File: config.mk
export PLATFORM = asap7
export DESIGN_NAME = host_launch_seq_flat
export DESIGN_NICKNAME = d
export VERILOG_FILES = /design/src/rtl/host_launch_if.sv /design/src/rtl/host_launch_seq.sv /design/src/flat_wrapper.sv
export SDC_FILE = /design/constraint.sdc
export NUM_CORES = 1
export LEC_CHECK = 0
export ABC_AREA = 1
export BUFFER_PORTS_ARGS = -buffer_cell BUFx2_ASAP7_75t_R
export CORE_MARGIN = 0.75
export CORE_UTILIZATION = 60
export CORNER = BC
export CTS_BUF_LIST = BUFx16f_ASAP7_75t_R
export DETAILED_ROUTE_END_ITERATION = 16
export PLACE_DENSITY_LB_ADDON = 0.25
export SKIP_LAST_GASP = 1
export SLEW_MARGIN = 20
export SYNTH_ARGS = -nofsm -noshare
export SYNTH_HDL_FRONTEND = slang
export SYNTH_SLANG_ARGS = --single-unit
File: constraint.sdc
# times in ps, capacitances in fF
create_clock -name clock -period 780 [get_ports clock]
set_clock_uncertainty 5 [all_clocks]
set_input_delay 39 -clock clock [delete_from_list [all_inputs] [get_ports clock]]
set_output_delay 39 -clock clock [all_outputs]
set_load 0.5 [all_outputs]
File: src/rtl/host_launch_if.sv
// host_launch_if -- request/response channel between the launch sequencer
// and the accelerator's host register port.
//
// Signals:
//   host_req_valid   request present (sequencer -> responder)
//   host_req_opcode  1 = write, 0 = read
//   host_req_addr    register byte address
//   host_req_value   write data, 0 on reads
//   host_req_deq     responder accepts the request this cycle
//   host_resp_valid  read data valid (responder -> sequencer)
//   host_resp_bits   read data
//
// Modports:
//   master  the sequencer side (drives requests, consumes responses)
//   slave   the responder side
interface host_launch_if #(
   parameter int HOST_ADDR_BITS = 8,
   parameter int HOST_DATA_BITS = 32
);
   logic                      host_req_valid;
   logic                      host_req_opcode;
   logic [HOST_ADDR_BITS-1:0] host_req_addr;
   logic [HOST_DATA_BITS-1:0] host_req_value;
   logic                      host_req_deq;
   logic                      host_resp_valid;
   logic [HOST_DATA_BITS-1:0] host_resp_bits;

   modport master (
      output host_req_valid,
      output host_req_opcode,
      output host_req_addr,
      output host_req_value,
      input  host_req_deq,
      input  host_resp_valid,
      input  host_resp_bits
   );

   modport slave (
      input  host_req_valid,
      input  host_req_opcode,
      input  host_req_addr,
      input  host_req_value,
      output host_req_deq,
      output host_resp_valid,
      output host_resp_bits
   );
endinterface

File: src/rtl/host_launch_seq.sv
// host_launch_seq -- launches one accelerator run over the host register
// port: writes the configuration registers, kicks the start bit, polls the
// status register until the finish bit is seen (or the poll budget runs
// out), reads back the cycle counter and clears the control register.
//
// Ports:
//   clock          sole clock
//   reset          synchronous, active-high reset
//   start          launch request, only looked at while idle
//   cfg_constant   value written to 0x08
//   cfg_length     value written to 0x0c
//   cfg_inp_baddr  input pointer (low word 0x10, high word 0x14)
//   cfg_out_baddr  output pointer (low word 0x18, high word 0x1c)
//   host           host_launch_if master: request/response channel
//   busy           sequence in progress
//   done           one-cycle pulse when a run completes with a cycle count
//   timeout        one-cycle pulse when the poll budget is exhausted
//   cycles         cycle count read back, held until the next capture
module host_launch_seq #(
   parameter int MEM_ADDR_BITS  = 64,
   parameter int HOST_ADDR_BITS = 8,
   parameter int HOST_DATA_BITS = 32,
   parameter int POLL_GAP       = 4,
   parameter int MAX_POLLS      = 1024
) (
   input  logic                      clock,
   input  logic                      reset,
   input  logic                      start,
   input  logic [HOST_DATA_BITS-1:0] cfg_constant,
   input  logic [HOST_DATA_BITS-1:0] cfg_length,
   input  logic [MEM_ADDR_BITS-1:0]  cfg_inp_baddr,
   input  logic [MEM_ADDR_BITS-1:0]  cfg_out_baddr,
   host_launch_if.master             host,
   output logic                      busy,
   output logic                      done,
   output logic                      timeout,
   output logic [HOST_DATA_BITS-1:0] cycles
);

   typedef enum logic [3:0] {
      ST_IDLE      = 4'd0,
      ST_WRITE     = 4'd1,
      ST_LAUNCH    = 4'd2,
      ST_GAP       = 4'd3,
      ST_POLL_REQ  = 4'd4,
      ST_POLL_RESP = 4'd5,
      ST_CNT_REQ   = 4'd6,
      ST_CNT_RESP  = 4'd7,
      ST_CLEAR     = 4'd8,
      ST_FIN       = 4'd9
   } state_t;

   // Register map of the six configuration writes, in issue order.
   function automatic logic [7:0] cfg_addr(input logic [2:0] idx);
      case (idx)
         3'd0:    cfg_addr = 8'h08;
         3'd1:    cfg_addr = 8'h0c;
         3'd2:    cfg_addr = 8'h10;
         3'd3:    cfg_addr = 8'h14;
         3'd4:    cfg_addr = 8'h18;
         3'd5:    cfg_addr = 8'h1c;
         default: cfg_addr = 8'h08;
      endcase
   endfunction

   // Low / high host words of a memory pointer.
   function automatic logic [HOST_DATA_BITS-1:0] ptr_lo(input logic [MEM_ADDR_BITS-1:0] p);
      ptr_lo = HOST_DATA_BITS'(p);
   endfunction

   function automatic logic [HOST_DATA_BITS-1:0] ptr_hi(input logic [MEM_ADDR_BITS-1:0] p);
      ptr_hi = HOST_DATA_BITS'(p >> HOST_DATA_BITS);
   endfunction

   state_t                    state_r;
   state_t                    state_s;
   logic [2:0]                widx_r;
   logic [2:0]                widx_s;
   logic [31:0]               gap_cnt_r;
   logic [31:0]               poll_cnt_r;
   logic                      captured_r;
   logic [HOST_DATA_BITS-1:0] constant_r;
   logic [HOST_DATA_BITS-1:0] length_r;
   logic [MEM_ADDR_BITS-1:0]  inp_r;
   logic [MEM_ADDR_BITS-1:0]  out_r;
   logic [HOST_DATA_BITS-1:0] cycles_r;
   logic                      done_r;
   logic                      timeout_r;
   logic                      busy_r;
   logic                      req_valid_r;
   logic                      req_opcode_r;
   logic [HOST_ADDR_BITS-1:0] req_addr_r;
   logic [HOST_DATA_BITS-1:0] req_value_r;

   logic                      req_valid_s;
   logic                      req_opcode_s;
   logic [HOST_ADDR_BITS-1:0] req_addr_s;
   logic [HOST_DATA_BITS-1:0] req_value_s;

   logic                      xfer_s;
   logic                      latch_s;
   logic                      gap_last_s;
   logic                      poll_limit_s;
   logic                      fin_bit_s;
   logic                      timeout_s;
   logic                      capture_s;
   logic [HOST_DATA_BITS-1:0] constant_nx_s;
   logic [HOST_DATA_BITS-1:0] length_nx_s;
   logic [MEM_ADDR_BITS-1:0]  inp_nx_s;
   logic [MEM_ADDR_BITS-1:0]  out_nx_s;

   assign xfer_s       = req_valid_r & host.host_req_deq;
   assign latch_s      = (state_r == ST_IDLE) & start;
   // GAP exits after its POLL_GAP-th cycle (a zero gap still spends one cycle)
   assign gap_last_s   = ((gap_cnt_r + 32'd1) >= 32'(POLL_GAP));
   assign poll_limit_s = (poll_cnt_r >= 32'(MAX_POLLS));
   assign fin_bit_s    = host.host_resp_bits[1];
   assign timeout_s    = (state_r == ST_POLL_RESP) & host.host_resp_valid & ~fin_bit_s & poll_limit_s;
   assign capture_s    = (state_r == ST_CNT_RESP) & host.host_resp_valid;

   // The first request is built in the same cycle the configuration is
   // latched, so request data comes from the inputs on that cycle.
   assign constant_nx_s = latch_s ? cfg_constant  : constant_r;
   assign length_nx_s   = latch_s ? cfg_length    : length_r;
   assign inp_nx_s      = latch_s ? cfg_inp_baddr : inp_r;
   assign out_nx_s      = latch_s ? cfg_out_baddr : out_r;

   // State register
   always_ff @(posedge clock) begin
      if (reset) begin
         state_r <= ST_IDLE;
         widx_r  <= 3'd0;
      end else begin
         state_r <= state_s;
         widx_r  <= widx_s;
      end
   end

   // Next-state logic
   always_comb begin
      state_s = state_r;
      widx_s  = widx_r;
      case (state_r)
         ST_IDLE: begin
            if (start) begin
               state_s = ST_WRITE;
               widx_s  = 3'd0;
            end else begin
               state_s = ST_IDLE;
            end
         end
         ST_WRITE: begin
            if (xfer_s) begin
               if (widx_r == 3'd5) begin
                  state_s = ST_LAUNCH;
               end else begin
                  widx_s = widx_r + 3'd1;
               end
            end else begin
               state_s = ST_WRITE;
            end
         end
         ST_LAUNCH: begin
            if (xfer_s) state_s = ST_GAP;
            else        state_s = ST_LAUNCH;
         end
         ST_GAP: begin
            if (gap_last_s) state_s = ST_POLL_REQ;
            else            state_s = ST_GAP;
         end
         ST_POLL_REQ: begin
            if (xfer_s) state_s = ST_POLL_RESP;
            else        state_s = ST_POLL_REQ;
         end
         ST_POLL_RESP: begin
            if (host.host_resp_valid) begin
               if (fin_bit_s)         state_s = ST_CNT_REQ;
               else if (poll_limit_s) state_s = ST_CLEAR;
               else                   state_s = ST_GAP;
            end else begin
               state_s = ST_POLL_RESP;
            end
         end
         ST_CNT_REQ: begin
            if (xfer_s) state_s = ST_CNT_RESP;
            else        state_s = ST_CNT_REQ;
         end
         ST_CNT_RESP: begin
            if (host.host_resp_valid) state_s = ST_CLEAR;
            else                      state_s = ST_CNT_RESP;
         end
         ST_CLEAR: begin
            if (xfer_s) state_s = ST_FIN;
            else        state_s = ST_CLEAR;
         end
         ST_FIN: begin
            state_s = ST_IDLE;
         end
         default: begin
            state_s = ST_IDLE;
            widx_s  = 3'd0;
         end
      endcase
   end

   // Request decode from the next state; registered below so the bus
   // fields stay put while the state waits for its transfer.
   always_comb begin
      req_valid_s  = 1'b0;
      req_opcode_s = 1'b0;
      req_addr_s   = '0;
      req_value_s  = '0;
      case (state_s)
         ST_WRITE: begin
            req_valid_s  = 1'b1;
            req_opcode_s = 1'b1;
            req_addr_s   = HOST_ADDR_BITS'(cfg_addr(widx_s));
            case (widx_s)
               3'd0:    req_value_s = constant_nx_s;
               3'd1:    req_value_s = length_nx_s;
               3'd2:    req_value_s = ptr_lo(inp_nx_s);
               3'd3:    req_value_s = ptr_hi(inp_nx_s);
               3'd4:    req_value_s = ptr_lo(out_nx_s);
               3'd5:    req_value_s = ptr_hi(out_nx_s);
               default: req_value_s = '0;
            endcase
         end
         ST_LAUNCH: begin
            req_valid_s  = 1'b1;
            req_opcode_s = 1'b1;
            req_addr_s   = HOST_ADDR_BITS'(8'h00);
            req_value_s  = HOST_DATA_BITS'(1'b1);
         end
         ST_POLL_REQ: begin
            req_valid_s  = 1'b1;
            req_addr_s   = HOST_ADDR_BITS'(8'h00);
         end
         ST_CNT_REQ: begin
            req_valid_s  = 1'b1;
            req_addr_s   = HOST_ADDR_BITS'(8'h04);
         end
         ST_CLEAR: begin
            req_valid_s  = 1'b1;
            req_opcode_s = 1'b1;
            req_addr_s   = HOST_ADDR_BITS'(8'h00);
         end
         default: begin
            req_valid_s  = 1'b0;
         end
      endcase
   end

   // Registered request and status outputs
   always_ff @(posedge clock) begin
      if (reset) begin
         req_valid_r  <= 1'b0;
         req_opcode_r <= 1'b0;
         req_addr_r   <= '0;
         req_value_r  <= '0;
         busy_r       <= 1'b0;
         done_r       <= 1'b0;
         timeout_r    <= 1'b0;
      end else begin
         req_valid_r  <= req_valid_s;
         req_opcode_r <= req_opcode_s;
         req_addr_r   <= req_addr_s;
         req_value_r  <= req_value_s;
         busy_r       <= (state_s != ST_IDLE);
         // captured_r is already settled by the time CLEAR hands over to FIN
         done_r       <= (state_s == ST_FIN) & captured_r;
         timeout_r    <= timeout_s;
      end
   end

   // Latched configuration, poll/gap counters and the captured cycle count
   always_ff @(posedge clock) begin
      if (reset) begin
         constant_r <= '0;
         length_r   <= '0;
         inp_r      <= '0;
         out_r      <= '0;
         poll_cnt_r <= 32'd0;
         gap_cnt_r  <= 32'd0;
         captured_r <= 1'b0;
         cycles_r   <= '0;
      end else begin
         if (latch_s) begin
            constant_r <= cfg_constant;
            length_r   <= cfg_length;
            inp_r      <= cfg_inp_baddr;
            out_r      <= cfg_out_baddr;
         end
         // Saturating so the count can never wrap back below the limit
         if (latch_s) begin
            poll_cnt_r <= 32'd0;
         end else if ((state_r == ST_POLL_REQ) && xfer_s && (poll_cnt_r != 32'hFFFF_FFFF)) begin
            poll_cnt_r <= poll_cnt_r + 32'd1;
         end
         if (state_r == ST_GAP) begin
            gap_cnt_r <= gap_cnt_r + 32'd1;
         end else begin
            gap_cnt_r <= 32'd0;
         end
         if (latch_s) begin
            captured_r <= 1'b0;
         end else if (capture_s) begin
            captured_r <= 1'b1;
         end
         if (capture_s) begin
            cycles_r <= host.host_resp_bits;
         end
      end
   end

   assign host.host_req_valid  = req_valid_r;
   assign host.host_req_opcode = req_opcode_r;
   assign host.host_req_addr   = req_addr_r;
   assign host.host_req_value  = req_value_r;
   assign busy                 = busy_r;
   assign done                 = done_r;
   assign timeout              = timeout_r;
   assign cycles               = cycles_r;

endmodule

File: src/flat_wrapper.sv
// flat-port wrapper written by rule: the top's interface ports become plain ports
module host_launch_seq_flat 
#(
   parameter int MEM_ADDR_BITS  = 64,
   parameter int HOST_ADDR_BITS = 8,
   parameter int HOST_DATA_BITS = 32,
   parameter int POLL_GAP       = 4,
   parameter int MAX_POLLS      = 1024
)
  (clock, reset, start, cfg_constant, cfg_length, cfg_inp_baddr, cfg_out_baddr, busy, done, timeout, cycles, host_host_req_valid, host_host_req_opcode, host_host_req_addr, host_host_req_value, host_host_req_deq, host_host_resp_valid, host_host_resp_bits);
  host_launch_if #(.HOST_ADDR_BITS(HOST_ADDR_BITS), .HOST_DATA_BITS(HOST_DATA_BITS)) host_i ();
  input  logic clock;
  input  logic reset;
  input  logic start;
  input  logic [HOST_DATA_BITS-1:0] cfg_constant;
  input  logic [HOST_DATA_BITS-1:0] cfg_length;
  input  logic [MEM_ADDR_BITS-1:0] cfg_inp_baddr;
  input  logic [MEM_ADDR_BITS-1:0] cfg_out_baddr;
  output logic busy;
  output logic done;
  output logic timeout;
  output logic [HOST_DATA_BITS-1:0] cycles;
  output wire logic [$bits(host_i.host_req_valid)-1:0] host_host_req_valid;
  output wire logic [$bits(host_i.host_req_opcode)-1:0] host_host_req_opcode;
  output wire logic [$bits(host_i.host_req_addr)-1:0] host_host_req_addr;
  output wire logic [$bits(host_i.host_req_value)-1:0] host_host_req_value;
  input wire logic [$bits(host_i.host_req_deq)-1:0] host_host_req_deq;
  input wire logic [$bits(host_i.host_resp_valid)-1:0] host_host_resp_valid;
  input wire logic [$bits(host_i.host_resp_bits)-1:0] host_host_resp_bits;
  assign host_host_req_valid = host_i.host_req_valid;
  assign host_host_req_opcode = host_i.host_req_opcode;
  assign host_host_req_addr = host_i.host_req_addr;
  assign host_host_req_value = host_i.host_req_value;
  assign host_i.host_req_deq = host_host_req_deq;
  assign host_i.host_resp_valid = host_host_resp_valid;
  assign host_i.host_resp_bits = host_host_resp_bits;
  host_launch_seq #(.MEM_ADDR_BITS(MEM_ADDR_BITS), .HOST_ADDR_BITS(HOST_ADDR_BITS), .HOST_DATA_BITS(HOST_DATA_BITS), .POLL_GAP(POLL_GAP), .MAX_POLLS(MAX_POLLS)) u_core (.clock(clock), .reset(reset), .start(start), .cfg_constant(cfg_constant), .cfg_length(cfg_length), .cfg_inp_baddr(cfg_inp_baddr), .cfg_out_baddr(cfg_out_baddr), .host(host_i), .busy(busy), .done(done), .timeout(timeout), .cycles(cycles));
endmodule
Word-level counts from Yosys, hierarchy flattened
Index checks and enable logic that the tools add are counted.
{"block": "op_classes", "n_addsub": 3, "n_lt_le_gt_ge": 2, "n_eq_ne": 22, "mux": 27, "bitwise": 9, "n_reduce_logical": 10}
{"operator": "32-bit one-hot mux with 6 select lines", "n": 1}
{"operator": "64-bit two-way mux", "n": 2}
{"operator": "32-bit by 1-bit adder with 32-bit output (second input constant)", "n": 2}
{"operator": "32-bit two-way mux", "n": 2}
{"operator": "32-bit one-hot mux with 2 select lines", "n": 1}
{"operator": "4-bit one-hot mux with 9 select lines", "n": 1}
{"operator": "32-bit by 11-bit >= comparator with 1-bit output (second input constant)", "n": 1}
{"operator": "32-bit by 3-bit >= comparator with 1-bit output (second input constant)", "n": 1}
{"operator": "32-bit inequality test (second input constant)", "n": 1}
{"operator": "5-bit one-hot mux with 5 select lines", "n": 1}
{"operator": "4-bit by 3-bit == test with 1-bit output (second input constant)", "n": 6}
{"operator": "4-bit two-way mux", "n": 6}
{"operator": "4-bit == test (second input constant)", "n": 4}
{"operator": "8-bit one-hot mux with 2 select lines", "n": 1}
{"operator": "4-bit by 2-bit == test with 1-bit output (second input constant)", "n": 3}
{"operator": "3-bit two-way mux", "n": 4}
{"operator": "3-bit == test (second input constant)", "n": 3}
{"operator": "3-bit one-hot mux with 3 select lines", "n": 1}
{"operator": "4-bit by 1-bit == test with 1-bit output (second input constant)", "n": 2}
{"operator": "8-bit OR reduction", "n": 1}
{"operator": "1-bit AND", "n": 7}
{"operator": "1-bit two-way mux", "n": 7}
{"operator": "3-bit by 2-bit == test with 1-bit output (second input constant)", "n": 2}
{"operator": "5-bit OR reduction", "n": 1}
{"operator": "9 further kinds", "n": 12}
{"block": "word_totals", "register_bits": 341, "out_inout_bits": 77}

Longest topological paths before layout
Gate-level depths: netlist of run 1.
{"block": "depth", "depth_word": 8, "ltp_mapped": 18, "mapped_depth_nobuf": 17}

Worst setup path before layout of run 1
No wires, ideal clock.
{"block": "synth_timing", "path_kind": "register to register", "start": "register u_core.poll_cnt_r[0]", "end": "register u_core.poll_cnt_r[1]", "t_arrival_ps": 308.8, "slack_ps": 451.1, "stages_incl_launch_ff": 17, "path_buffers": 1, "synth_period_minus_slack_ps": 328.9, "cell_sequence": "DFFHQNx1 -> NOR2x2 -> AND2x2 -> NAND2x2 -> NOR2x2 -> NAND2x2 -> NOR2x2 -> NAND2x2 -> NOR2x2 -> AND4x2 -> NAND2x1 -> NOR2x1 -> AOI21x1 -> INVx2 -> BUFx4f -> NOR2x1 -> OA21x2"}
{"block": "synth_between", "elab_chain_cells": 2, "word_cells_on_any_way": 3, "cone_classes": "add/sub: 1; eq/ne: 1; reduce/logical: 1"}
{"element": "start, declared", "line": "host_launch_seq.sv:80", "source": "logic [31:0] poll_cnt_r;"}
{"element": "start signal, assigned", "line": "host_launch_seq.sv:297", "source": "poll_cnt_r <= poll_cnt_r + 32'd1;"}
{"element": "parallel branches: the longest is 2 deep, another holds 32-bit by 1-bit adder with 32-bit output"}
Several ways; the timed one is not identified.
A chain may end at the register's enable or synchronous reset.

Worst setup path after layout of run 1
{"block": "layout_timing", "start": "register u_core.state_r[1]", "end": "register u_core.req_value_r[11], in the netlist u_core.host.host_req_value[11]"}
{"block": "layout_between", "elab_chain_cells": 6, "word_cells_on_any_way": 30, "cone_classes": "eq/ne: 16; mux: 10; bitwise: 1; reduce/logical: 3"}
{"element": "start, declared", "line": "host_launch_seq.sv:75", "source": "state_t state_r;"}
{"element": "start signal, assigned", "line": "host_launch_seq.sv:134", "source": "state_r <= state_s;"}
{"element": "4-bit == test (tied with other cells)", "line": "host_launch_seq.sv:143", "source": "case (state_r)"}
{"element": "8-bit OR reduction (no line)"}
{"element": "3-bit one-hot mux with 3 select lines", "line": "host_launch_seq.sv:143"}
{"element": "3-bit == test (tied with other cells)", "line": "host_launch_seq.sv:218", "source": "case (widx_s)"}
{"element": "32-bit one-hot mux with 6 select lines", "line": "host_launch_seq.sv:218"}
{"element": "32-bit one-hot mux with 2 select lines *", "line": "host_launch_seq.sv:213", "source": "case (state_s)"}
{"element": "end signal, assigned", "line": "host_launch_seq.sv:267", "source": "req_value_r <= req_value_s;"}
{"element": "end, declared", "line": "host_launch_seq.sv:93", "source": "logic [HOST_DATA_BITS-1:0] req_value_r;"}
Every way passes the cells marked *; elsewhere a longest branch is shown, timed or not.

==> results by stage, run 1 <==
Outcome:
- The flow ran to the end, but the final reports show violations.
- The checks that failed: negative hold slack, max-slew violations.

Final layout:
- Excluding fillers, the count of instances in the completed layout stands at 2417.
- Cells fill 68.7% of the core in the end.
- The area growth from synthesis to layout is 12.6%.
- The repair_antennas step left the layout with diodes totalling 0.
- The share of cells above drive strength 1 is 33.8%.
- The most common cell after layout, fill and taps aside is NOR2x1.
- The final layout contains 2487 nets.
- Leaving out fill and tap cells, the most frequent cells in the layout are NOR2x1 (447), BUFx2 (375), DFFHQNx1 (336).

Die:
- The vertical extent of the die is 21.8 um.
- The area of the core is 405 um2.
- The die covers 474 um2.
- The number of top-level design ports is 306.
- Once the floorplan was initialized, standard cells occupied 61.0% of the core.
- The die is 21.8 um wide.
- The site row count is 74.

Place:
- Detailed placement ended at an HPWL of 4.06 mm.
- Prior to clock tree synthesis, the placed netlist has a worst setup slack of 305 ps.
- The final estimated routing congestion in global placement is 0.580.
- The number of I/O port buffers is 300.
- In this run, placement finished with an instance count of 2310.

Clocking:
- The clock latency at the later pin of the worst-skew pair is roughly 60 ps.
- The master cell of the clock root buffer is BUFx16f.
- The clock tree from TritonCTS is done.
- The maximum level of the CTS H-tree is 1.
- The number of buffers added for setup after CTS is 0.
- After clock tree synthesis, the repair step resized 0 gates.
- After clock tree synthesis, the clock-pin slew on the worst setup and hold paths is roughly 24 ps.
- In this run the deepest clock path goes through 3 buffers.
- CTS saw 336 sinks.
- The total clock buffers created by CTS is 18.

GRT:
- The number of global-route vias before repair is 16400.
- In the global route stage, overall resource usage came out at a little over an eighth.
- The first-pass GRT wire length is 8.36 mm.
- Summed over all layers, the global routing overflow is 0.
- Entering global routing, the biggest net connects about 130 pins.

Route:
- The detailed router put a total of between 1.5 and 2 mm of wire on M2.
- The routed length per placed instance is 2.27 um.
- The routed layout has between 15000 and 20000 vias.
- The count of unresolved DRC violations after routing is 0.
- After the first detailed-routing iteration, the DRC count stood at 439.
- The per-cell via count in the routed design is 7.23.
- Before antenna repair, the detailed router went through 4 iterations.
- The wire length on M3 is between 2 and 3 mm.
- The wire length reported by the detailed router is 5.49 mm.
- The routed length on M4 is 517 um.
- The detail route stage leaves a number of antenna-violating nets equal to 0.

Worst setup path:
- Along the worst path, the maximum fanout reaches 110.
- The worst setup path is of the flop to flop kind.
- The startpoint class of the critical path is a flop.
- Data on the critical path is required at its endpoint by 822 ps.
- The type of destination of the critical path is a flop.
- The signal arrival time at the worst endpoint is roughly 550 ps.

STA:
- After layout, the worst path uses 65.5% of the clock period.
- The number of endpoints with negative hold slack in the final report is 1.
- In the final timing run, aggregate negative setup slack is 0 ps.
- Setup slack on the critical path of the routed design comes to 269 ps.
- The worst hold slack after final layout is -1.54 ps.
- The pin slew with the least headroom to its limit is 405 ps.
- The number of max-slew violations in the final report was between 60 and 70.
- In this run the tightest slew margin relative to its limit is -26.6%.
- Setup repair after global routing left no endpoint under its margin.
- The final critical path time including I/O delays and setup is 511 ps.
- The highest clock rate is 1.96 GHz.
- Setup violations remaining at the end of the flow were counted as 0.

Run:
- The number of violations of the max-capacitance limit is 0.

Power and ir drop:
- The leakage component of the power is 0.172 uW.
- The worst supply voltage drop on vdd is 0.00253 V.
- Power spread over the standard cell area amounts to 5110 nW/um2.

Synthesis:
- The total number of yosys warnings is 1.
- The proportion of synthesized chip area in sequential cells is between 30 and 40%.
- Synthesis inferred 336 register bits.
- The combined area of all synthesized cells is 247 um2.
- The synthesized netlist cell count is 1965.
- The post-synthesis area per instance is 0.126 um2.
- The number of different library cells used by synthesis comes to 42.

Hold path:
- The type of the worst min-delay path is primary input to flop.
==> cell families (layout without fill, tap and decap cells) <==
family / Yosys count / in the layout / synth area share, %
AND/OR/NAND/NOR: 891 / 891 / 33.5
AO/OA/AOI/OAI: 442 / 442 / 18.9
flip-flops: 336 / 336 / 39.7
buffers and inverters: 278 / 578 / 6.74
XOR/XNOR: 17 / 17 / 1.11
other: 1 / 5 / 0.0177
==> per-stage QoR <==
stage | area [um2] | total power, uW
after detailed placement | 265 | 937
after global placement | 265 | 935
final | 278 | 1420
after CTS | 277 | 1420
after global routing | 278 | 1450
after floorplan | 247 | 889
==> timing repair <==
action / CTS / global route
setup endpoints to repair: 0 / 0
hold endpoints to repair: 66 / 10
hold buffers: 66 / 10
==> cells in the mapped netlist, drive strengths merged <==
cell type | n | share of area, %
OA211 | 14 | 0.66
AOI22 | 19 | 1.1
OR2 | 2 | 0.071
NOR3 | 8 | 0.52
AND2 | 111 | 3.9
BUF | 112 | 3.7
NOR2 | 476 | 18
AO21 | 170 | 6.0
AND4 | 16 | 0.67
XNOR2 | 7 | 0.46
DFFHQN | 336 | 40
AO22 | 1 | 0.053
AOI211 | 3 | 0.21
AO221 | 1 | 0.059
OA22 | 18 | 1.1
OR4 | 31 | 1.3
NAND2 | 188 | 7.0
AOI21 | 54 | 2.6
OR5 | 1 | 0.047
OA221 | 1 | 0.095
INV | 166 | 3.0
AND5 | 4 | 0.19
AOI221 | 6 | 0.50
NAND3 | 9 | 0.59
OAI21 | 24 | 1.1
OA21 | 130 | 5.4
OR3 | 1 | 0.035
TIELO | 1 | 0.018
XOR2 | 10 | 0.65
AND3 | 44 | 1.6
OAI22 | 1 | 0.059
==> area by class of cell <==
cell class              count  area (um2)
clock inverters             9       0.496
fillers                  2109         127
repair buffers            381        28.0
multi-input cells        1350         132
tie cells                   5       0.219
clock buffers              22        7.06
flip-flops and latches    336        98.0
well taps                 148        4.32
inverters                 166        7.51
==> final timing paths <==
| kind | end | depth (start not counted) | slack (ps) | from |
|---|---|---|---|---|
| worst min-delay path | u_core.constant_r[7]$_SDFF_PP0_ | 4 | -2 | cfg_constant[7] |
| worst max-delay path | u_core.host.host_req_value[11]$_SDFF_PP0_ | 9 | 269 | u_core.state_r[1]$_SDFF_PP0_ |
| worst max register to register | u_core.host.host_req_value[11]$_SDFF_PP0_ | 9 | 269 | u_core.state_r[1]$_SDFF_PP0_ |
| worst min register to register | u_core.poll_cnt_r[15]$_SDFFE_PP0P_ | 1 | 34 | u_core.poll_cnt_r[15]$_SDFFE_PP0P_ |
==> flip-flops by register name, summed over array words and instances (netlist names) <==
| register | flops |
|---|---|
| u_core.gap_cnt_r | 32 |
| u_core.host.host_req_valid | 1 |
| u_core.state_r | 4 |
| u_core.inp_r | 64 |
| u_core.poll_cnt_r | 32 |
| u_core.host.host_req_opcode | 1 |
| u_core.done | 1 |
| u_core.host.host_req_addr | 3 |
| u_core.out_r | 64 |
| u_core.captured_r | 1 |
| u_core.host.host_req_value | 32 |
| u_core.length_r | 32 |
| u_core.cycles | 32 |
| u_core.constant_r | 32 |
| u_core.timeout | 1 |
| u_core.widx_r | 3 |
| u_core.busy | 1 |
==> worst max-delay path: stages, from the launching register on <==
cell and delay, ps:
DFFHQNx1 50, AND2x2 27, AND3x4 39, INVx3 88
AND3x1 34, NAND2x1 7, AO21x1 24, NAND2x2 13
OR3x2 80, NOR2x1 30
==> power breakdown <==
group	internal, uW	switching [uW]
Combinational	109	119
Sequential	691	10.5
Clock	260	231
Total	1060	361
==> per-layer routing <==
layer | share of wire [%] | GRT usage [%]
M6 | 0 | 0
M2 | 35 | 29.4
M7 | 0 | 0
M4 | 9.4 | 2.96
M3 | 51 | 29.3
M5 | 5.0 | 4.11
Power figures use the tool's default switching activity.
==> run 2: changes to the inputs <==
- ABC_AREA: 1 -> 0
- CORE_UTILIZATION: 60 -> 51
- clock period: 780 -> 440 ps (I/O delays scaled with it)
==> run 2 against run 1 <==
Net effect: the flow now finishes without violations; synthesized cell count shrank 14%; sequential power grew 80%; flip-flop and latch count did not move; largest cell class unchanged.
==> results by stage, run 2 <==
Outcome:
- The flow ran to the end, and the final reports show no timing, DRC or antenna violations.

Synthesis:
- Of all flip-flops after synthesis, the portion carrying an async set or reset was 0%.
- After synthesis, the largest area contributor takes up 43.8% of total cell area.
- After synthesis the cells add up to 224 um2.
- The most common cell in the synthesized netlist is DFFHQNx1.
- The share of the Yosys chip area taken by registers is 43.8%.
- The synthesized netlist cell count is between 1500 and 2000.
- In the synthesized netlist, the cells that appear most often are DFFHQNx1 (336), OA211x2 (194), NAND2x1 (191), NOR2x1 (135), AND2x2 (131).
- Ranked by total cell area, the synthesized netlist is headed by DFFHQNx1 (44%), OA211x2 (10%), NAND2x1 (7.5%).
- The most used flip-flop cell after synthesis is DFFHQNx1.
- The total number of yosys warnings is 1.
- The largest total area in the synthesized netlist belongs to DFFHQNx1.
- After synthesis, the mean cell area works out to 0.132 um2.
- Counting flops and latches in the post-synthesis netlist gives 336.
- The post-synthesis cell type count is 44.

Clocking:
- The number of clock sinks is 336.
- Clock-pin slew was measured on the worst setup and hold paths at 16 ps.
- Once the clock tree was built, the resizer swapped 0 gates to a different size.
- TritonCTS built the clock tree.
- In this run the deepest clock path goes through 3 buffers.
- The number of buffers added for setup after CTS is 0.
- The total clock buffers created by CTS is 18.
- The master cell of the clock root buffer is BUFx16f.
- The later pin in the worst-skew pair is clocked with a latency of 59 ps.
- CTS built an H-tree with a depth of 1.

Place:
- The pre-CTS setup slack is 54.1 ps.
- The number of cells after detailed placement is 2041.
- Once detailed placement completed, the half-perimeter wirelength came to approximately 3.7 mm.
- The final estimated routing congestion in global placement is 0.572.
- Buffers placed on the I/O ports in this run total 300.

Power and ir drop:
- The cell area power density is 8880 nW/um2.
- The leakage component of the power is 0.181 uW.
- The worst supply voltage drop on vdd is between 0.004 and 0.005 V.

Route:
- The final layout contains routed wiring with a total length of 5.62 mm.
- The routed layout has 18500 vias.
- The count of unresolved DRC violations after routing is 0.
- The routed length per placed instance is 2.24 um.
- The first TritonRoute pass finished after 4 iterations.
- Using the TritonRoute via totals, the vias-per-cell ratio works out to 7.38.
- The number of nets with antenna violations after detailed routing is 0.
- The DRC violation total after the first TritonRoute iteration is a little over 400.

STA:
- Setup violations remaining at the end of the flow were counted as 0.
- Setup repair after global routing left no endpoint under its margin.
- The worst path meets setup with ~53 ps of slack.
- The worst path uses 87.9% of the clock period.
- In this run the tightest slew margin relative to its limit is 48.6%.
- The number of max-slew violations in the final report is 0.
- Setup total negative slack on the finished layout was measured at 0 ps.
- The number of endpoints with negative hold slack in the final report came to 0.
- The worst hold slack after final layout is 0.993 ps.
- The highest clock rate is between 2 and 3 GHz.
- The final critical path time including I/O delays and setup is between 300 and 400 ps.
- For the pin with the worst max-slew slack, the measured transition is 165 ps.

Hold path:
- The worst hold path belongs to the class primary input to flop.

Run:
- The tool flagged a number of max-cap violations equal to 0.

Worst setup path:
- STA classifies the critical path endpoint as a flop.
- The worst setup path is launched from a flop.
- The worst-path maximum fanout is 34.
- The signal arrival time at the worst endpoint is 437 ps.
- The category of the most critical setup path is flop to flop.
- At the worst endpoint, the required time is 491 ps.

Final layout:
- The number of diodes is 0.
- Relative to the synthesized area, the layout overhead comes to 25.5%.
- The most common cell after layout, fill and taps aside is BUFx2.
- After the last flow step, the layout net total stands at roughly 2600.
- The finished layout holds 2505 standard cells, fillers aside.
- Leaving out fill and tap cells, the most frequent cells in the layout are BUFx2 (734), DFFHQNx1 (336), OA211x2 (194).
- The share of cells above drive strength 1 is 52.1%.
- The largest registers in the layout are u_core.inp_r x64, u_core.out_r x64.

GRT:
- The first global-routing pass estimated 8.54 mm of wire.
- The number of global-route vias before repair is 17000.
- The global-route usage over all layers is 12.9%.
- Entering global routing, the biggest net connects 90 pins.
- The total global routing overflow is 0.

Die:
- The vertical extent of the die is 22.4 um.
- From left edge to right edge, the die measures 22.4 um.
- The area of the core is 434 um2.
- The initial core utilization is 51.5%.
- For this design the top-level I/O count stands at 306.
- The floorplan has 77 rows.
- The total die area is 504 um2.
-- run 2: repair_timing --
action	4_1_cts	5_1_grt
hold endpoints to repair	226	19
hold buffers	415	19
endpoints found under the setup margin	0	0
-- run 2: where the power goes --
| group | switching [uW] | total [uW] | internal [uW] |
|---|---|---|---|
| clock | 406 | 808 | 403 |
| combinational | 193 | 431 | 238 |
| sequential | 29.0 | 1260 | 1230 |
-- run 2: worst max-delay path: stages (launching register included) --
cell and delay (ps):
DFFHQNx1 61, AND2x2 30, OA211x2 29, AOI21x1 14, OA22x2 22, BUFx3 32
NOR2x1 82, OA211x2 63, OR4x1 26, AND2x2 14
-- run 2: worst paths after layout --
| check | slack, ps | start | depth (start not counted) | to |
|---|---|---|---|---|
| worst max-delay path | 53 | u_core.state_r[1]$_SDFF_PP0_ | 9 | u_core.host.host_req_value[28]$_SDFF_PP0_ |
| worst min-delay path | 1 | cfg_out_baddr[38] | 4 | u_core.out_r[38]$_SDFF_PP0_ |
| worst max register to register | 53 | u_core.state_r[1]$_SDFF_PP0_ | 9 | u_core.host.host_req_value[28]$_SDFF_PP0_ |
| worst min register to register | 31 | u_core.captured_r$_SDFFE_PP0P_ | 1 | u_core.captured_r$_SDFFE_PP0P_ |
-- run 2: per-layer routing --
metal  global-route usage [%]  wire (um)
M6                          0          0
M4                       3.29        683
M7                          0          0
M2                       30.8       2070
M3                       25.8       2640
M5                       3.09        228
-- run 2: kinds of logic (layout without fill, tap and decap cells) --
group | after synthesis | in the layout | synth area share, %
buffers and inverters | 245 | 897 | 6.67
DFF | 336 | 336 | 43.8
and+or+nand+nor | 691 | 691 | 28.0
other | 1 | 5 | 0.0195
xor gates and xnor gates | 17 | 17 | 1.23
AOI/OAI and AO/OA | 405 | 405 | 20.3
-- run 2: per-stage QoR --
stage / area, um2 / power (uW) / utilization [%]
floorplan: 224 / 1550 / -
global placement: 243 / 1630 / 55.8
detailed placement: 243 / 1630 / 55.8
CTS: 279 / 2490 / 64.3
global route: 281 / 2540 / 64.6
finish: 281 / 2500 / 64.6
-- run 2: cell type report --
type	instances	area [um2]
fillers	2009	154
multi-input cells	1113	111
flip-flops and latches	336	98.0
repair buffers	754	55.5
clock buffers	19	6.09
inverters	113	4.99
well taps	154	4.49
clock inverters	11	0.627
tie cells	5	0.219
==> run 3: changes to the inputs <==
- CTS_BUF_LIST: BUFx16f_ASAP7_75t_R -> not set
==> run 3 against run 2 <==
Net effect: combinational power is 23% higher; register-to-register slack worse by 10 ps; clock-buffer cell count is 48 higher; wire length rose by 16%; flip-flop and latch count unchanged; sequential share of layout area decreased by 3.3 points; fmax decreased by 2.5%; critical path type unchanged; non-clock buffer count up 361; critical path depth unchanged; via count is 12% higher; die area did not move; worst hold slack improved by 4.3 ps.
==> results by stage, run 3 (synthesized netlist as in run 2, its figures left out) <==
Outcome:
- The run finished with clean final reports.

Die:
- The number of top-level design ports is between 300 and 400.
- The chip width is 22.4 um.
- Measured along the y axis, the die boundary spans approximately 22 um.
- The die covers about 500 um2.
- The site row count is 77.
- The area of the core is 434 um2.
- The initial core utilization is 51.5%.

Clocking:
- Clock-pin slew was measured on the worst setup and hold paths at 13 ps.
- After clock tree synthesis, the flow added hold-fix buffers numbering roughly 420.
- For the worst-skew pair, the clock arrives at the later sink with an insertion delay of 76 ps.
- The maximum level of the CTS H-tree is 2.
- The master cell of the clock root buffer is BUFx4.
- TritonCTS built the clock tree.
- Buffers inserted during clock tree synthesis total 40.
- After clock tree synthesis, the repair step resized 0 gates.
- The clock drives 336 sinks.
- Buffers added to address setup during post-CTS repair amount to 0.
- The longest clock path from root to sink contains 3 buffers.

Place:
- After legalization and detailed placement, the total HPWL measured 3.69 mm.
- The count of buffers added on input and output ports is 300.
- The final estimated routing congestion in global placement is about 0.57.
- Before CTS, the worst setup slack after placement is around 54 ps.

Worst setup path:
- The signal arrival time at the worst endpoint is 462 ps.
- The number of buffers and inverters on the critical path is 1.
- The largest single stage delay on the critical path is 83 ps.
- The critical path is of the flop to flop type.
- The signal on the critical path passes through AND2x2, OA211x2, AOI21x1, OA22x2, BUFx3, NOR2x1, OA211x2, OR4x1, AND2x2.
- The startpoint class of the critical path is a flop.
- On the critical path, the stage with the largest delay is an instance of NOR2x1.
- For the worst setup path, the data required time is 505 ps.
- In this run the worst path has a maximum fanout of 34.
- The type of destination of the critical path is a flop.
- The cell type group with the largest total delay on the critical path is simple AND/OR/NAND/NOR gates.

Final layout:
- The area growth from synthesis to layout is 38.7%.
- The number of fill cells is 1854.
- In the final layout, the share of cells above drive strength 1 is between 50% and 60%.
- The library cells used most frequently in the layout, excluding fill and tap cells, are BUFx2 (1108), DFFHQNx1 (336), OA211x2 (194).
- The final layout net count is 2953.
- The number of diodes is 0.
- In the final layout, the registers with the most flip-flops are u_core.inp_r x64, u_core.out_r x64.
- The library cell used most frequently in the layout, excluding fill and tap cells, is BUFx2.

Route:
- The first detailed-routing pass ran for 6 iterations.
- The count of unresolved DRC violations after routing is 0.
- In the detailed route, the total length drawn on M4 is around 810 um.
- The wire length on M3 is 3.16 mm.
- The total routed wire length on the M2 layer is around 2.2 mm.
- The number of nets with antenna violations after detailed routing is 0.
- The per-cell via count in the routed design is 7.15.
- The first routing iteration left 475 violations.
- Summing over every cut layer, the via total after detailed routing is 20800.
- The wire length reported by the detailed router is 6.51 mm.
- Dividing the detail-routed wire length by the instance count gives about 2.2 um.

STA:
- The count of endpoints failing setup in the final report is 0.
- Setup repair after global routing left no endpoint under its margin.
- For the final routed database, the setup TNS stands at 0 ps.
- Counting I/O delays and the setup requirement, the final critical path takes around 400 ps.
- After layout, the worst path uses 90.2% of the clock period.
- The highest clock rate is roughly 2.5 GHz.
- Headroom to the max-slew limit came out at 46.7%.
- The worst hold slack after final layout is 5.30 ps.
- The final setup slack of the worst path is ~43 ps.
- The number of max-slew violations in the final report came to 0.
- At the pin with the least slew margin, the transition time is 171 ps.
- The number of endpoints with negative hold slack in the final report is 0.

Power and ir drop:
- For this design the static power due to leakage is 0.200 uW.
- Dividing total power by cell area gives a power density of 8890 nW/um2.
- The worst supply voltage drop on vdd is 0.00371 V.

Hold path:
- The type of the worst min-delay path is primary input to flop.

GRT:
- The maximum number of pins on one net before global-route repair is 90.
- The first global-routing pass estimated between 8 and 9 mm of wire.
- The global-route usage over all layers is a little over an eighth.
- The number of global-route vias before repair is 17200.
- The total overflow left after global routing is 0.

Run:
- The number of violations of the max-capacitance limit is 0.
==> run 3: worst paths after layout <==
| path | slack (ps) | from | to | depth (start not counted) |
|---|---|---|---|---|
| max | 43 | u_core.state_r[1]$_SDFF_PP0_ | u_core.host.host_req_value[15]$_SDFF_PP0_ | 9 |
| min | 5 | cfg_out_baddr[0] | u_core.out_r[0]$_SDFF_PP0_ | 6 |
| max reg2reg | 43 | u_core.state_r[1]$_SDFF_PP0_ | u_core.host.host_req_value[15]$_SDFF_PP0_ | 9 |
| min reg2reg | 31 | u_core.captured_r$_SDFFE_PP0P_ | u_core.captured_r$_SDFFE_PP0P_ | 1 |
==> run 3: cell type report <==
class,instances,area [um2],area share (%)
multi-input combinational,1113,111,35.7
tie,5,0.219,0.0705
timing repair buffer,1115,81.9,26.4
tap,154,4.49,1.45
sequential,336,98.0,31.6
clock buffer,67,9.77,3.15
clock inverter,1,0.0729,0.0235
inverter,113,4.99,1.61
==> run 3: worst reg2reg max path, stage by stage, from the launching register on <==
cell      delay (ps)
DFFHQNx1          61
AND2x2            31
OA211x2           29
AOI21x1           14
OA22x2            22
BUFx3             30
NOR2x1            89
OA211x2           72
OR4x1             25
AND2x2            14
==> run 3: through the flow <==
stage | instances | utilization (%) | total power (uW) | instance area (um2)
5_1_grt | 2904 | 71.4 | 2820 | 310
3_3_place_gp | 2041 | 55.8 | 1630 | 243
4_1_cts | 2532 | 65.2 | 2660 | 283
2_1_floorplan | 1699 | - | 1550 | 224
3_5_place_dp | 2041 | 55.8 | 1630 | 243
6_report | 2904 | 71.4 | 2760 | 310
==> run 3: per-layer routing <==
metal | vias up | track usage (%)
M3 | 1703 | 25.9
M4 | 336 | 3.77
M1 | 7882 | -
M5 | 2 | 4.20
M6 | 0 | 0
M7 | - | 0
M2 | 10800 | 31.3
==> run 3: report_power, final <==
part | internal [uW] | switching (uW)
sequential | 1230 | 30.2
clock | 543 | 424
combinational | 307 | 224
